`config.mk`:
```
export PLATFORM = ihp-sg13g2
export DESIGN_NAME = xvga_timing_flat
export DESIGN_NICKNAME = d
export VERILOG_FILES = /design/src/rtl/xvga_timing_if.sv /design/src/rtl/xvga_timing.sv /design/src/flat_wrapper.sv
export SDC_FILE = /design/constraint.sdc
export NUM_CORES = 1
export LEC_CHECK = 0
export ABC_AREA = 0
export BUFFER_PORTS_ARGS = -buffer_cell sg13g2_buf_2
export CAP_MARGIN = 0
export CORE_MARGIN = 24
export CORE_UTILIZATION = 45
export DETAILED_ROUTE_END_ITERATION = 10
export GPL_ROUTABILITY_DRIVEN = 0
export GPL_TIMING_DRIVEN = 0
export PLACE_DENSITY = 0.71
export SYNTH_ARGS = -nofsm -noshare
export SYNTH_HDL_FRONTEND = slang
export SYNTH_SLANG_ARGS = --single-unit
```
`constraint.sdc`:
```
create_clock -name pixel_clk -period 3.08 [get_ports pixel_clk]
set_clock_uncertainty 0.05 [all_clocks]
set_input_delay 0.462 -clock pixel_clk [delete_from_list [all_inputs] [get_ports pixel_clk]]
set_output_delay 0.462 -clock pixel_clk [all_outputs]
set_load 0.01 [all_outputs]
```
`src/rtl/xvga_timing_if.sv`:
```
// Raster timing bundle driven by xvga_timing and consumed by the pixel pipeline.
interface xvga_timing_if;
  logic [10:0] hcount;
  logic [9:0]  vcount;
  logic        hsync;
  logic        vsync;
  logic        blank;
  logic        frame_start;
  logic [7:0]  frame_count;

  modport master (
    output hcount, vcount, hsync, vsync, blank, frame_start, frame_count
  );

  modport slave (
    input hcount, vcount, hsync, vsync, blank, frame_start, frame_count
  );
endinterface

```
`src/rtl/xvga_timing.sv`:
```
// 1024x768@60 raster generator: pixel/line counters, active-low syncs, blank, frame marker.
// Define XVGA_SYNC_DELAY_EN to lag hsync/vsync/blank by one clock behind the counters.
module xvga_timing #(
  parameter int unsigned H_ACTIVE = 1024,
  parameter int unsigned H_FP     = 24,
  parameter int unsigned H_SYNC   = 136,
  parameter int unsigned H_BP     = 160,
  parameter int unsigned V_ACTIVE = 768,
  parameter int unsigned V_FP     = 3,
  parameter int unsigned V_SYNC   = 6,
  parameter int unsigned V_BP     = 29
) (
  input  logic          pixel_clk,
  input  logic          reset,
  xvga_timing_if.master vga
);

  localparam int unsigned H_TOTAL = H_ACTIVE + H_FP + H_SYNC + H_BP;
  localparam int unsigned V_TOTAL = V_ACTIVE + V_FP + V_SYNC + V_BP;

  localparam logic [10:0] H_LAST       = 11'(H_TOTAL - 1);
  localparam logic [10:0] H_VIS_END    = 11'(H_ACTIVE);
  localparam logic [10:0] H_SYNC_FIRST = 11'(H_ACTIVE + H_FP);
  localparam logic [10:0] H_SYNC_LAST  = 11'(H_ACTIVE + H_FP + H_SYNC - 1);

  localparam logic [9:0]  V_LAST       = 10'(V_TOTAL - 1);
  localparam logic [9:0]  V_VIS_END    = 10'(V_ACTIVE);
  localparam logic [9:0]  V_SYNC_FIRST = 10'(V_ACTIVE + V_FP);
  localparam logic [9:0]  V_SYNC_LAST  = 10'(V_ACTIVE + V_FP + V_SYNC - 1);

  logic [10:0] hcount_q, hcount_d;
  logic [9:0]  vcount_q, vcount_d;
  logic        hsync_q, hsync_d;
  logic        vsync_q, vsync_d;
  logic        blank_q, blank_d;
  logic        frame_start_q, frame_start_d;
  logic [7:0]  frame_count_q, frame_count_d;

  always_comb begin
    hcount_d      = hcount_q + 11'd1;
    vcount_d      = vcount_q;
    frame_start_d = 1'b0;
    frame_count_d = frame_count_q;

    if (hcount_q == H_LAST) begin
      hcount_d = 11'd0;
      if (vcount_q == V_LAST) begin
        vcount_d      = 10'd0;
        frame_start_d = 1'b1;
        frame_count_d = frame_count_q + 8'd1;
      end else begin
        vcount_d = vcount_q + 10'd1;
      end
    end

    // Decode from the next-state counts so the registered flags line up with the counters.
    hsync_d = !((hcount_d >= H_SYNC_FIRST) && (hcount_d <= H_SYNC_LAST));
    vsync_d = !((vcount_d >= V_SYNC_FIRST) && (vcount_d <= V_SYNC_LAST));
    blank_d = (hcount_d >= H_VIS_END) || (vcount_d >= V_VIS_END);
  end

  always_ff @(posedge pixel_clk) begin
    if (reset) begin
      hcount_q      <= 11'd0;
      vcount_q      <= 10'd0;
      hsync_q       <= 1'b1;
      vsync_q       <= 1'b1;
      blank_q       <= 1'b0;
      frame_start_q <= 1'b0;
      frame_count_q <= 8'd0;
    end else begin
      hcount_q      <= hcount_d;
      vcount_q      <= vcount_d;
      hsync_q       <= hsync_d;
      vsync_q       <= vsync_d;
      blank_q       <= blank_d;
      frame_start_q <= frame_start_d;
      frame_count_q <= frame_count_d;
    end
  end

`ifdef XVGA_SYNC_DELAY_EN
  // Extra stage matches the one-cycle pixel latency of the downstream renderer.
  logic hsync_dly_q, vsync_dly_q, blank_dly_q;

  always_ff @(posedge pixel_clk) begin
    if (reset) begin
      hsync_dly_q <= 1'b1;
      vsync_dly_q <= 1'b1;
      blank_dly_q <= 1'b0;
    end else begin
      hsync_dly_q <= hsync_q;
      vsync_dly_q <= vsync_q;
      blank_dly_q <= blank_q;
    end
  end

  assign vga.hsync = hsync_dly_q;
  assign vga.vsync = vsync_dly_q;
  assign vga.blank = blank_dly_q;
`else
  assign vga.hsync = hsync_q;
  assign vga.vsync = vsync_q;
  assign vga.blank = blank_q;
`endif

  assign vga.hcount      = hcount_q;
  assign vga.vcount      = vcount_q;
  assign vga.frame_start = frame_start_q;
  assign vga.frame_count = frame_count_q;

endmodule

```
`src/flat_wrapper.sv`:
```
// flat-port wrapper written by rule: the top's interface ports become plain ports
module xvga_timing_flat 
#(
  parameter int unsigned H_ACTIVE = 1024,
  parameter int unsigned H_FP     = 24,
  parameter int unsigned H_SYNC   = 136,
  parameter int unsigned H_BP     = 160,
  parameter int unsigned V_ACTIVE = 768,
  parameter int unsigned V_FP     = 3,
  parameter int unsigned V_SYNC   = 6,
  parameter int unsigned V_BP     = 29
)
  (pixel_clk, reset, vga_hcount, vga_vcount, vga_hsync, vga_vsync, vga_blank, vga_frame_start, vga_frame_count);
  xvga_timing_if vga_i ();
  input  logic pixel_clk;
  input  logic reset;
  output wire logic [$bits(vga_i.hcount)-1:0] vga_hcount;
  output wire logic [$bits(vga_i.vcount)-1:0] vga_vcount;
  output wire logic [$bits(vga_i.hsync)-1:0] vga_hsync;
  output wire logic [$bits(vga_i.vsync)-1:0] vga_vsync;
  output wire logic [$bits(vga_i.blank)-1:0] vga_blank;
  output wire logic [$bits(vga_i.frame_start)-1:0] vga_frame_start;
  output wire logic [$bits(vga_i.frame_count)-1:0] vga_frame_count;
  assign vga_hcount = vga_i.hcount;
  assign vga_vcount = vga_i.vcount;
  assign vga_hsync = vga_i.hsync;
  assign vga_vsync = vga_i.vsync;
  assign vga_blank = vga_i.blank;
  assign vga_frame_start = vga_i.frame_start;
  assign vga_frame_count = vga_i.frame_count;
  xvga_timing #(.H_ACTIVE(H_ACTIVE), .H_FP(H_FP), .H_SYNC(H_SYNC), .H_BP(H_BP), .V_ACTIVE(V_ACTIVE), .V_FP(V_FP), .V_SYNC(V_SYNC), .V_BP(V_BP)) u_core (.pixel_clk(pixel_clk), .reset(reset), .vga(vga_i));
endmodule
```
==> impl_metrics.toml, run 1 <==
[setup_path]
worst_path_max_delay_cell = "nor4_2"
cp-start-kind = "register"
crit_chain = "buf_4 > buf_1 > nor2_1 > nand3_1 > nor4_2 > nand4_1 > xor2_1 > nor2_1"
crit_family = "simple AND/OR/NAND/NOR gates"
rr_startpoint = "u_core.vga.hcount[7]"
path_buf_inv = 2
crit_path_end_kind = "register"
critical_path_arrival_ns = 1.74
cp.required_ns = 3.13
rrSetupSlack_ns = 1.39
crit_fanout = 8
path_class = "reg -> reg"
critPathMaxStageDelay_ns = 0.36
worst_setup_path_startpoint = "u_core.vga.hcount[7]"
critPathMostFrequentCell = "nor2_1"

[sta]
period_share_pct = 54.9
max_slew_margin_pct = 83.3
min_period_ns = 1.69
setup_viol = 0
rsz0062_at_grt = "false"
tightest_slew_ns = 0.419
fmax_mhz = 591
fanout_violations = 0
hold_violations = 0
tns_ns = 0
drv_slew = 0

[grt]
grt_use_total_pct = 4.67
grt_pass1_vias = 1471
gr-total-overflow = 0
antenna_found_initial = 0
grt_first_pass_wirelength_um = 9010
grt_max_degree = 9

[yosys]
synth_top_area_share_pct = 50.7
yosysSeqAreaShare_pct = 50.7
synth_area_leaders = "dfrbpq_1, nor2_1, xor2_1, xnor2_1, nand2_1"
postSynthAreaPerCell_um2 = 16.8
netlist.top_cell.by_area = "dfrbpq_1"
netlist_instances = 190
yosys_warnings = 1
yosysUniqueCellTypes = 29
syn_area_um2 = 3190
ys_seq_elements = 33

[cts]
clk_path_buf_depth = 2
ctsHoldBuffers = 0
cts_buffers = 9
cts_tree = "done"
clkSinkCount = 33
h-tree-depth = 3
post_cts.repair.setup_buffers = 0
cts_resized = 0
path_clk_slew_ns = 0.04
clock_latency_ns = 0.22
cts-root-buf = "buf_4"

[pwr]
clkPwrFrac_pct = 26.9
p_int_mw = 0.697
peakVddDrop_mv = 1.48
power.share.combinational_pct = 2.0
power.total_mw = 0.817
power_density_nw_per_um2 = 208
swShare_pct = 14.6
p_sw_mw = 0.120
power.leakage_nw = 184
p_seq_share_pct = 71.1

[die]
core_um2 = 6670
well_tap_count = 0
num_rows = 21
die_x_um = 132
start_util_pct = 47.8
die_area_um2 = 17500
io_pins = 35
die_h_um = 132

[route]
drt-initial-drc-count = 130
totalWireLength_um = 5630
wl_per_cell_um = 20.3
drc = 0
detail_route.first_pass.iterations = 4
viasPerCell = 5.05
ant_nets = 0
vias = 1398

[job]
drv_cap = 0

[hold_path]
hp-class = "reg -> reg"
worstHoldStart = "u_core.vga.hcount[0]"

[finish]
layout.nets = 274
n_antenna_cell = 0
drive_gt1_share_pct = 17.3
syn2layout_area_growth_pct = 23.3

[placement]
port_buffers = 33
hpwl_um = 4460

[run_status]
status = "finished clean"
-- Yosys cell counts --
| cell type | n |
|---|---|
| nor4_1 | 1 |
| xor2_1 | 13 |
| tiehi | 1 |
| nand3_1 | 7 |
| nand2_1 | 15 |
| or2_1 | 1 |
| nand2b_1 | 4 |
| buf_4 | 1 |
| o21ai_1 | 6 |
| buf_2 | 1 |
| buf_1 | 7 |
| or4_1 | 2 |
| a21o_1 | 2 |
| and3_1 | 4 |
| nand3b_1 | 2 |
| a22oi_1 | 2 |
| nor4_2 | 3 |
| a221oi_1 | 1 |
| nor2b_1 | 6 |
| nand4_1 | 10 |
| xnor2_1 | 12 |
| and2_1 | 6 |
| mux2_1 | 1 |
| a21oi_1 | 7 |
| nor3_1 | 1 |
| nor2_1 | 34 |
| inv_1 | 6 |
| dfrbpq_1 | 33 |
| buf_8 | 1 |
-- layout by cell type, fill, tap and decap left out --
master,synthesis,routed
a21o_1,2,2
a21oi_1,7,7
a221oi_1,1,1
a22oi_1,2,2
and2_1,6,6
and3_1,4,4
buf_1,7,13
buf_2,1,34
buf_4,1,10
buf_8,1,1
dfrbpq_1,33,33
inv_1,6,13
mux2_1,1,1
nand2_1,15,15
nand2b_1,4,4
nand3_1,7,7
nand3b_1,2,2
nand4_1,10,10
nor2_1,34,34
nor2b_1,6,6
nor3_1,1,1
nor4_1,1,1
nor4_2,3,3
o21ai_1,6,6
or2_1,1,1
or4_1,2,2
tiehi,1,33
xnor2_1,12,12
xor2_1,13,13
-- metal layers --
layer   up-vias  routed length [µm]  GRT usage [%]  share of wire (%)
Metal3       21                2490           7.27                 44
Metal4        0                 118         0.0787                2.1
Metal1      796                   -              -                  -
Metal5        -                   0              0                  0
Metal2      581                3020           11.9                 54
-- cell families (layout without fill, tap and decap cells) --
group,Yosys count,in the layout,synth area share (%)
buffers and inverters,16,71,4.10
flip-flops,33,33,50.7
other,1,33,0.228
multiplexers,1,1,0.569
AO/OA/AOI/OAI,18,18,5.63
AND/OR/NAND/NOR,96,96,27.4
XOR/XNOR,25,25,11.4
-- worst paths after layout --
path / to / cells past startpoint
worst max-delay path: u_core.vga.frame_count[7] / 8
worst min-delay path: u_core.vga.hcount[0] / 1
worst max register to register: u_core.vga.frame_count[7] / 8
worst min register to register: u_core.vga.hcount[0] / 1
-- flip-flops by register name, summed over array words and instances (netlist names) --
register,cells
u_core.vga.blank,1
u_core.vga.vsync,1
u_core.vga.hsync,1
u_core.vga.frame_count,8
u_core.vga.frame_start,1
u_core.vga.vcount,10
u_core.vga.hcount,11
-- through the flow --
step                cell area, µm²  worst slack, ns  cells  hold slack, ns  util, %
floorplan                     3420             1.66    222           0.272        -
global placement              3720             1.49    255           0.272     55.8
detailed placement            3760             1.42    261           0.273     56.4
CTS                           3930             1.40    277           0.287     59.0
global route                  3930             1.23    277           0.308     59.0
finish                        3930             1.39    277           0.282     59.0
-- power groups by stage --
stage / Sequential (mW) / Combinational, mW / Clock (mW)
2_1_floorplan: 0.588 / 0.0101 / 0
3_3_place_gp: 0.588 / 0.0154 / 0
5_1_grt: 0.581 / 0.0192 / 0.249
4_1_cts: 0.581 / 0.0162 / 0.228
3_5_place_dp: 0.588 / 0.0162 / 0
6_report: 0.581 / 0.0163 / 0.219
-- cell type report --
cell class | count | area [µm²]
clock inverters | 7 | 38.1
clock buffers | 9 | 131
fillers | 377 | 2740
plain buffers | 10 | 98.0
flip-flops and latches | 33 | 1620
repair buffers | 39 | 343
inverters | 6 | 32.7
tie cells | 33 | 240
multi-input cells | 140 | 1430
Power figures use the tool's default switching activity.
==> inputs of run 2 (changes only) <==
PLACE_DENSITY = 0.73   (was 0.71)
clock period = 1.5 ns   (was 3.08 ns; I/O delays follow)
==> run 2 against run 1 <==
Power is 110% higher. Maximum frequency grew 17%. Sequential power increased by 100%. Largest power group unchanged.
==> impl_metrics.toml, run 2 (synthesis results as in run 1) <==
[hold_path]
hp-class = "in -> reg"
whs_path_depth = 2
min_to = "u_core.vga.hcount[8]"
worstHoldStart = "reset"

[route]
totalWireLength_um = 6290
vias = 1538
detail_route.first_pass.iterations = 4
wl_per_cell_um = 21.2
viasPerCell = 5.18
drc = 0
drt-initial-drc-count = 124
ant_nets = 0

[finish]
largest_reg_flops = 11
finalNonFillerCells = 297
fin_area_um2 = 4140
n_antenna_cell = 0
layout_common_cells = "buf_2, nor2_1, tiehi"
fin_util_pct = 62.0
layout_commonest_cell = "buf_2"
multi_input_area_um2 = 1460
drive_gt1_share_pct = 21.5
ff_latch_area_um2 = 1620
n_fill_cell = 369
layout.nets = 294
syn2layout_area_growth_pct = 29.8

[grt]
antenna_found_initial = 0
grt_max_degree = 9
gr-total-overflow = 0
grt_use_total_pct = 4.95
use_metal2_pct = 12.7
gr-usage-metal3_pct = 7.54
grt_first_pass_wirelength_um = 9580
metal4_usage_pct = 0.157
grt.busiest_layer = "Metal2"
grt_pass1_vias = 1511

[setup_path]
rr_startpoint = "u_core.vga.hcount[0]"
worst_r2r_path_depth = 9
r2r_end = "u_core.vga.vcount[9]"
critical_path_arrival_ns = 1.49
crit_fanout = 5
cp.required_ns = 1.54
crit_path_end_kind = "register"
path_class = "reg -> reg"
cp-start-kind = "register"
rrSetupSlack_ns = 0.06

[sta]
hold_violations = 0
period_share_pct = 96.1
max_slew_margin_pct = 91.1
setup_ws_ns = 0.0587
rsz0062_at_grt = "true"
setup_viol = 0
fanout_violations = 0
whs_ns = 0.206
tns_ns = 0
fmax_mhz = 694
drv_slew = 0
tightest_slew_ns = 0.224
min_period_ns = 1.44

[cts]
cts_buffers = 9
path_clk_slew_ns = 0.04
clkSinkCount = 33
clock_latency_ns = 0.22
cts-root-buf = "buf_4"
cts_tree = "done"
clk_path_buf_depth = 2
h-tree-depth = 3

[pwr]
power.leakage_nw = 175
peakVddDrop_mv = 4.36
power.total_mw = 1.69
power_density_nw_per_um2 = 408

[die]
num_rows = 21
core_um2 = 6670
die_x_um = 132
die_area_um2 = 17500
die_h_um = 132
well_tap_count = 0
start_util_pct = 47.8
io_pins = 35

[job]
drv_cap = 0

[placement]
postPlaceCellArea_um2 = 3760
port_buffers = 33
hpwl_um = 4520
place_inst = 261
post-place-ws_ns = -0.187

[run_status]
status = "finished clean"
run 2: worst max-delay path by stage:
| stage | from | endpoint | cells past startpoint |
|---|---|---|---|
| after floorplan | u_core.vga.hcount[0] | u_core.vga.blank | 7 |
| after global placement | u_core.vga.hcount[0] | u_core.vga.vcount[8] | 7 |
| after detailed placement | u_core.vga.hcount[7] | u_core.vga.frame_count[7] | 8 |
| after CTS | u_core.vga.hcount[1] | u_core.vga.frame_count[6] | 9 |
| after global routing | u_core.vga.hcount[10] | u_core.vga.vcount[9] | 8 |
| final | u_core.vga.hcount[0] | u_core.vga.vcount[9] | 9 |
run 2: final cells by class:
cell class / instances / share of cell area, %
Clock buffer: 9 / 3.16
Sequential cell: 33 / 39.3
Timing Repair Buffer: 59 / 12.4
Clock inverter: 7 / 0.921
Inverter: 6 / 0.789
Buffer: 10 / 2.50
Multi-Input combinational cell: 140 / 35.2
Tie cell: 33 / 5.79
run 2: power by group:
| group | internal [mW] | total [mW] | switching (mW) |
|---|---|---|---|
| Sequential | 1.19 | 1.19 | 0.00294 |
| Combinational | 0.0131 | 0.0414 | 0.0284 |
| Clock | 0.233 | 0.456 | 0.222 |
| Total | 1.44 | 1.69 | 0.253 |
run 2: critical path, cell delays in order, from the launching register on:
cell      delay (ns)
dfrbpq_2        0.19
and3_1          0.14
buf_8           0.08
nand4_1         0.10
buf_2           0.11
nor4_2          0.19
buf_1           0.12
nand4_1         0.14
xnor2_1         0.13
nor2_1          0.07
run 2: routing by layer:
metal / vias to the layer above / wire, µm
Metal3: 39 / 2640
Metal1: 842 / -
Metal2: 657 / 3380
Metal4: 0 / 270
Metal5: - / 0
run 2: timing repair:
| item | in CTS | in global routing |
|---|---|---|
| pin swaps | 4 | 7 |
| resized for setup | 1 | 13 |
| gates cloned | 0 | 0 |
| hold buffers | 0 | 0 |
| setup buffers | 8 | 12 |
| setup endpoints to repair | 16 | 18 |
==> inputs of run 3 (changes only) <==
CORE_MARGIN = 25   (was 24)
HOLD_SLACK_MARGIN = 0.15   (was default)
==> run 3 against run 2 <==
Register-to-register slack barely moved. Die area increased by 3.0%. Highest routed layer is now Metal5. Largest power group unchanged. Via count fell by 4.2%. Sequential power about the same. Final area down 0.48%. Flip-flop and latch count is the same.
==> impl_metrics.toml, run 3 (synthesis results as in run 1) <==
[run_status]
status = "finished clean"

[cts]
cts-root-buf = "buf_4"
clock_latency_ns = 0.23
h-tree-depth = 3
cts_buffers = 9
clkSinkCount = 33
cts_tree = "done"
path_clk_slew_ns = 0.04
clk_path_buf_depth = 2

[route]
drt-initial-drc-count = 115
drc = 0
totalWireLength_um = 5880
wl_per_cell_um = 20.1
ant_nets = 0
viasPerCell = 5.03
detail_route.first_pass.iterations = 4
vias = 1473

[finish]
layout_common_cells = "buf_2, nor2_1, tiehi"
n_antenna_cell = 0
layout_commonest_cell = "buf_2"
drive_gt1_share_pct = 21.5
syn2layout_area_growth_pct = 29.1
fin_area_um2 = 4120
finalNonFillerCells = 293
fin_util_pct = 62.1
largest_reg_flops = 11
layout.nets = 290

[sta]
min_period_ns = 1.44
whs_ns = 0.200
tightest_slew_ns = 0.225
hold_violations = 0
period_share_pct = 95.9
setup_viol = 0
max_slew_margin_pct = 91.0
fmax_mhz = 695
drv_slew = 0
setup_ws_ns = 0.0609
fanout_violations = 0

[die]
core_um2 = 6630
well_tap_count = 0
start_util_pct = 48.1
num_rows = 21
die_h_um = 134
die_area_um2 = 18000
die_x_um = 134
io_pins = 35

[placement]
place_inst = 261
postPlaceCellArea_um2 = 3760
hpwl_um = 4380
post-place-ws_ns = -0.182
port_buffers = 33

[job]
drv_cap = 0

[hold_path]
worstHoldStart = "reset"
min_to = "u_core.vga.hcount[8]"
hp-class = "in -> reg"
whs_path_depth = 2

[setup_path]
rr_startpoint = "u_core.vga.hcount[2]"
rrSetupSlack_ns = 0.06
worst_r2r_path_depth = 8
path_class = "reg -> reg"
crit_path_end_kind = "register"
critical_path_arrival_ns = 1.49
cp.required_ns = 1.55
cp-start-kind = "register"
crit_fanout = 7
r2r_end = "u_core.vga.vcount[8]"

[grt]
use_metal2_pct = 12.5
antenna_found_initial = 0
metal4_usage_pct = 0
grt.busiest_layer = "Metal2"
grt_first_pass_wirelength_um = 9030
gr-usage-metal3_pct = 6.71
gr-total-overflow = 0
grt_max_degree = 9
grt_use_total_pct = 4.63
grt_pass1_vias = 1457

[pwr]
power_density_nw_per_um2 = 410
power.leakage_nw = 171
peakVddDrop_mv = 3.45
-- run 3: how the worst max path moves through the flow --
stage                                    start  cells after the start                         to  slack, ns
after CTS                 u_core.vga.hcount[0]                      7       u_core.vga.vcount[8]       0.02
after floorplan           u_core.vga.hcount[0]                      7           u_core.vga.blank       0.08
after detailed placement  u_core.vga.hcount[7]                      8  u_core.vga.frame_count[7]      -0.18
after global placement    u_core.vga.hcount[0]                      7       u_core.vga.vcount[8]      -0.07
final                     u_core.vga.hcount[2]                      8       u_core.vga.vcount[8]       0.06
after global routing      u_core.vga.hcount[4]                      7       u_core.vga.vcount[8]      -0.01
-- run 3: worst max-delay path: stages, from the launching register on --
cell	delay, ns
dfrbpq_2	0.19
and3_1	0.14
buf_8	0.08
nand4_1	0.10
buf_4	0.12
nor4_2	0.19
and3_1	0.19
xnor2_1	0.12
nor2b_2	0.13
-- run 3: final cells by class --
cell class,count,area (µm²)
fill,369,2510
clock inverter,7,38.1
clock buffer,9,131
multi-input combinational,140,1460
timing repair buffer,55,492
inverter,6,32.7
tie,33,240
buffer,10,103
sequential,33,1620
-- run 3: routing by layer --
layer,vias up,routed length [µm]
Metal1,830,-
Metal2,627,3340
Metal3,14,2460
Metal4,2,81
Metal5,-,5
-- run 3: what timing repair did --
item                                    CTS  global route
setup buffers                             7             9
hold buffers                              0             0
gates resized for setup                   1            12
pin swaps                                 4             4
endpoints found under the setup margin   16            14
-- run 3: where the power goes --
group	switching [mW]	internal (mW)
logic	0.0282	0.0127
clock network	0.220	0.233
registers	0.00235	1.19
-- run 3: through the flow --
step	power, mW	setup TNS, ns
floorplan	1.23	0
global placement	1.24	-0.232
detailed placement	1.24	-1.22
CTS	1.69	0
global route	1.75	-0.0159
finish	1.69	0
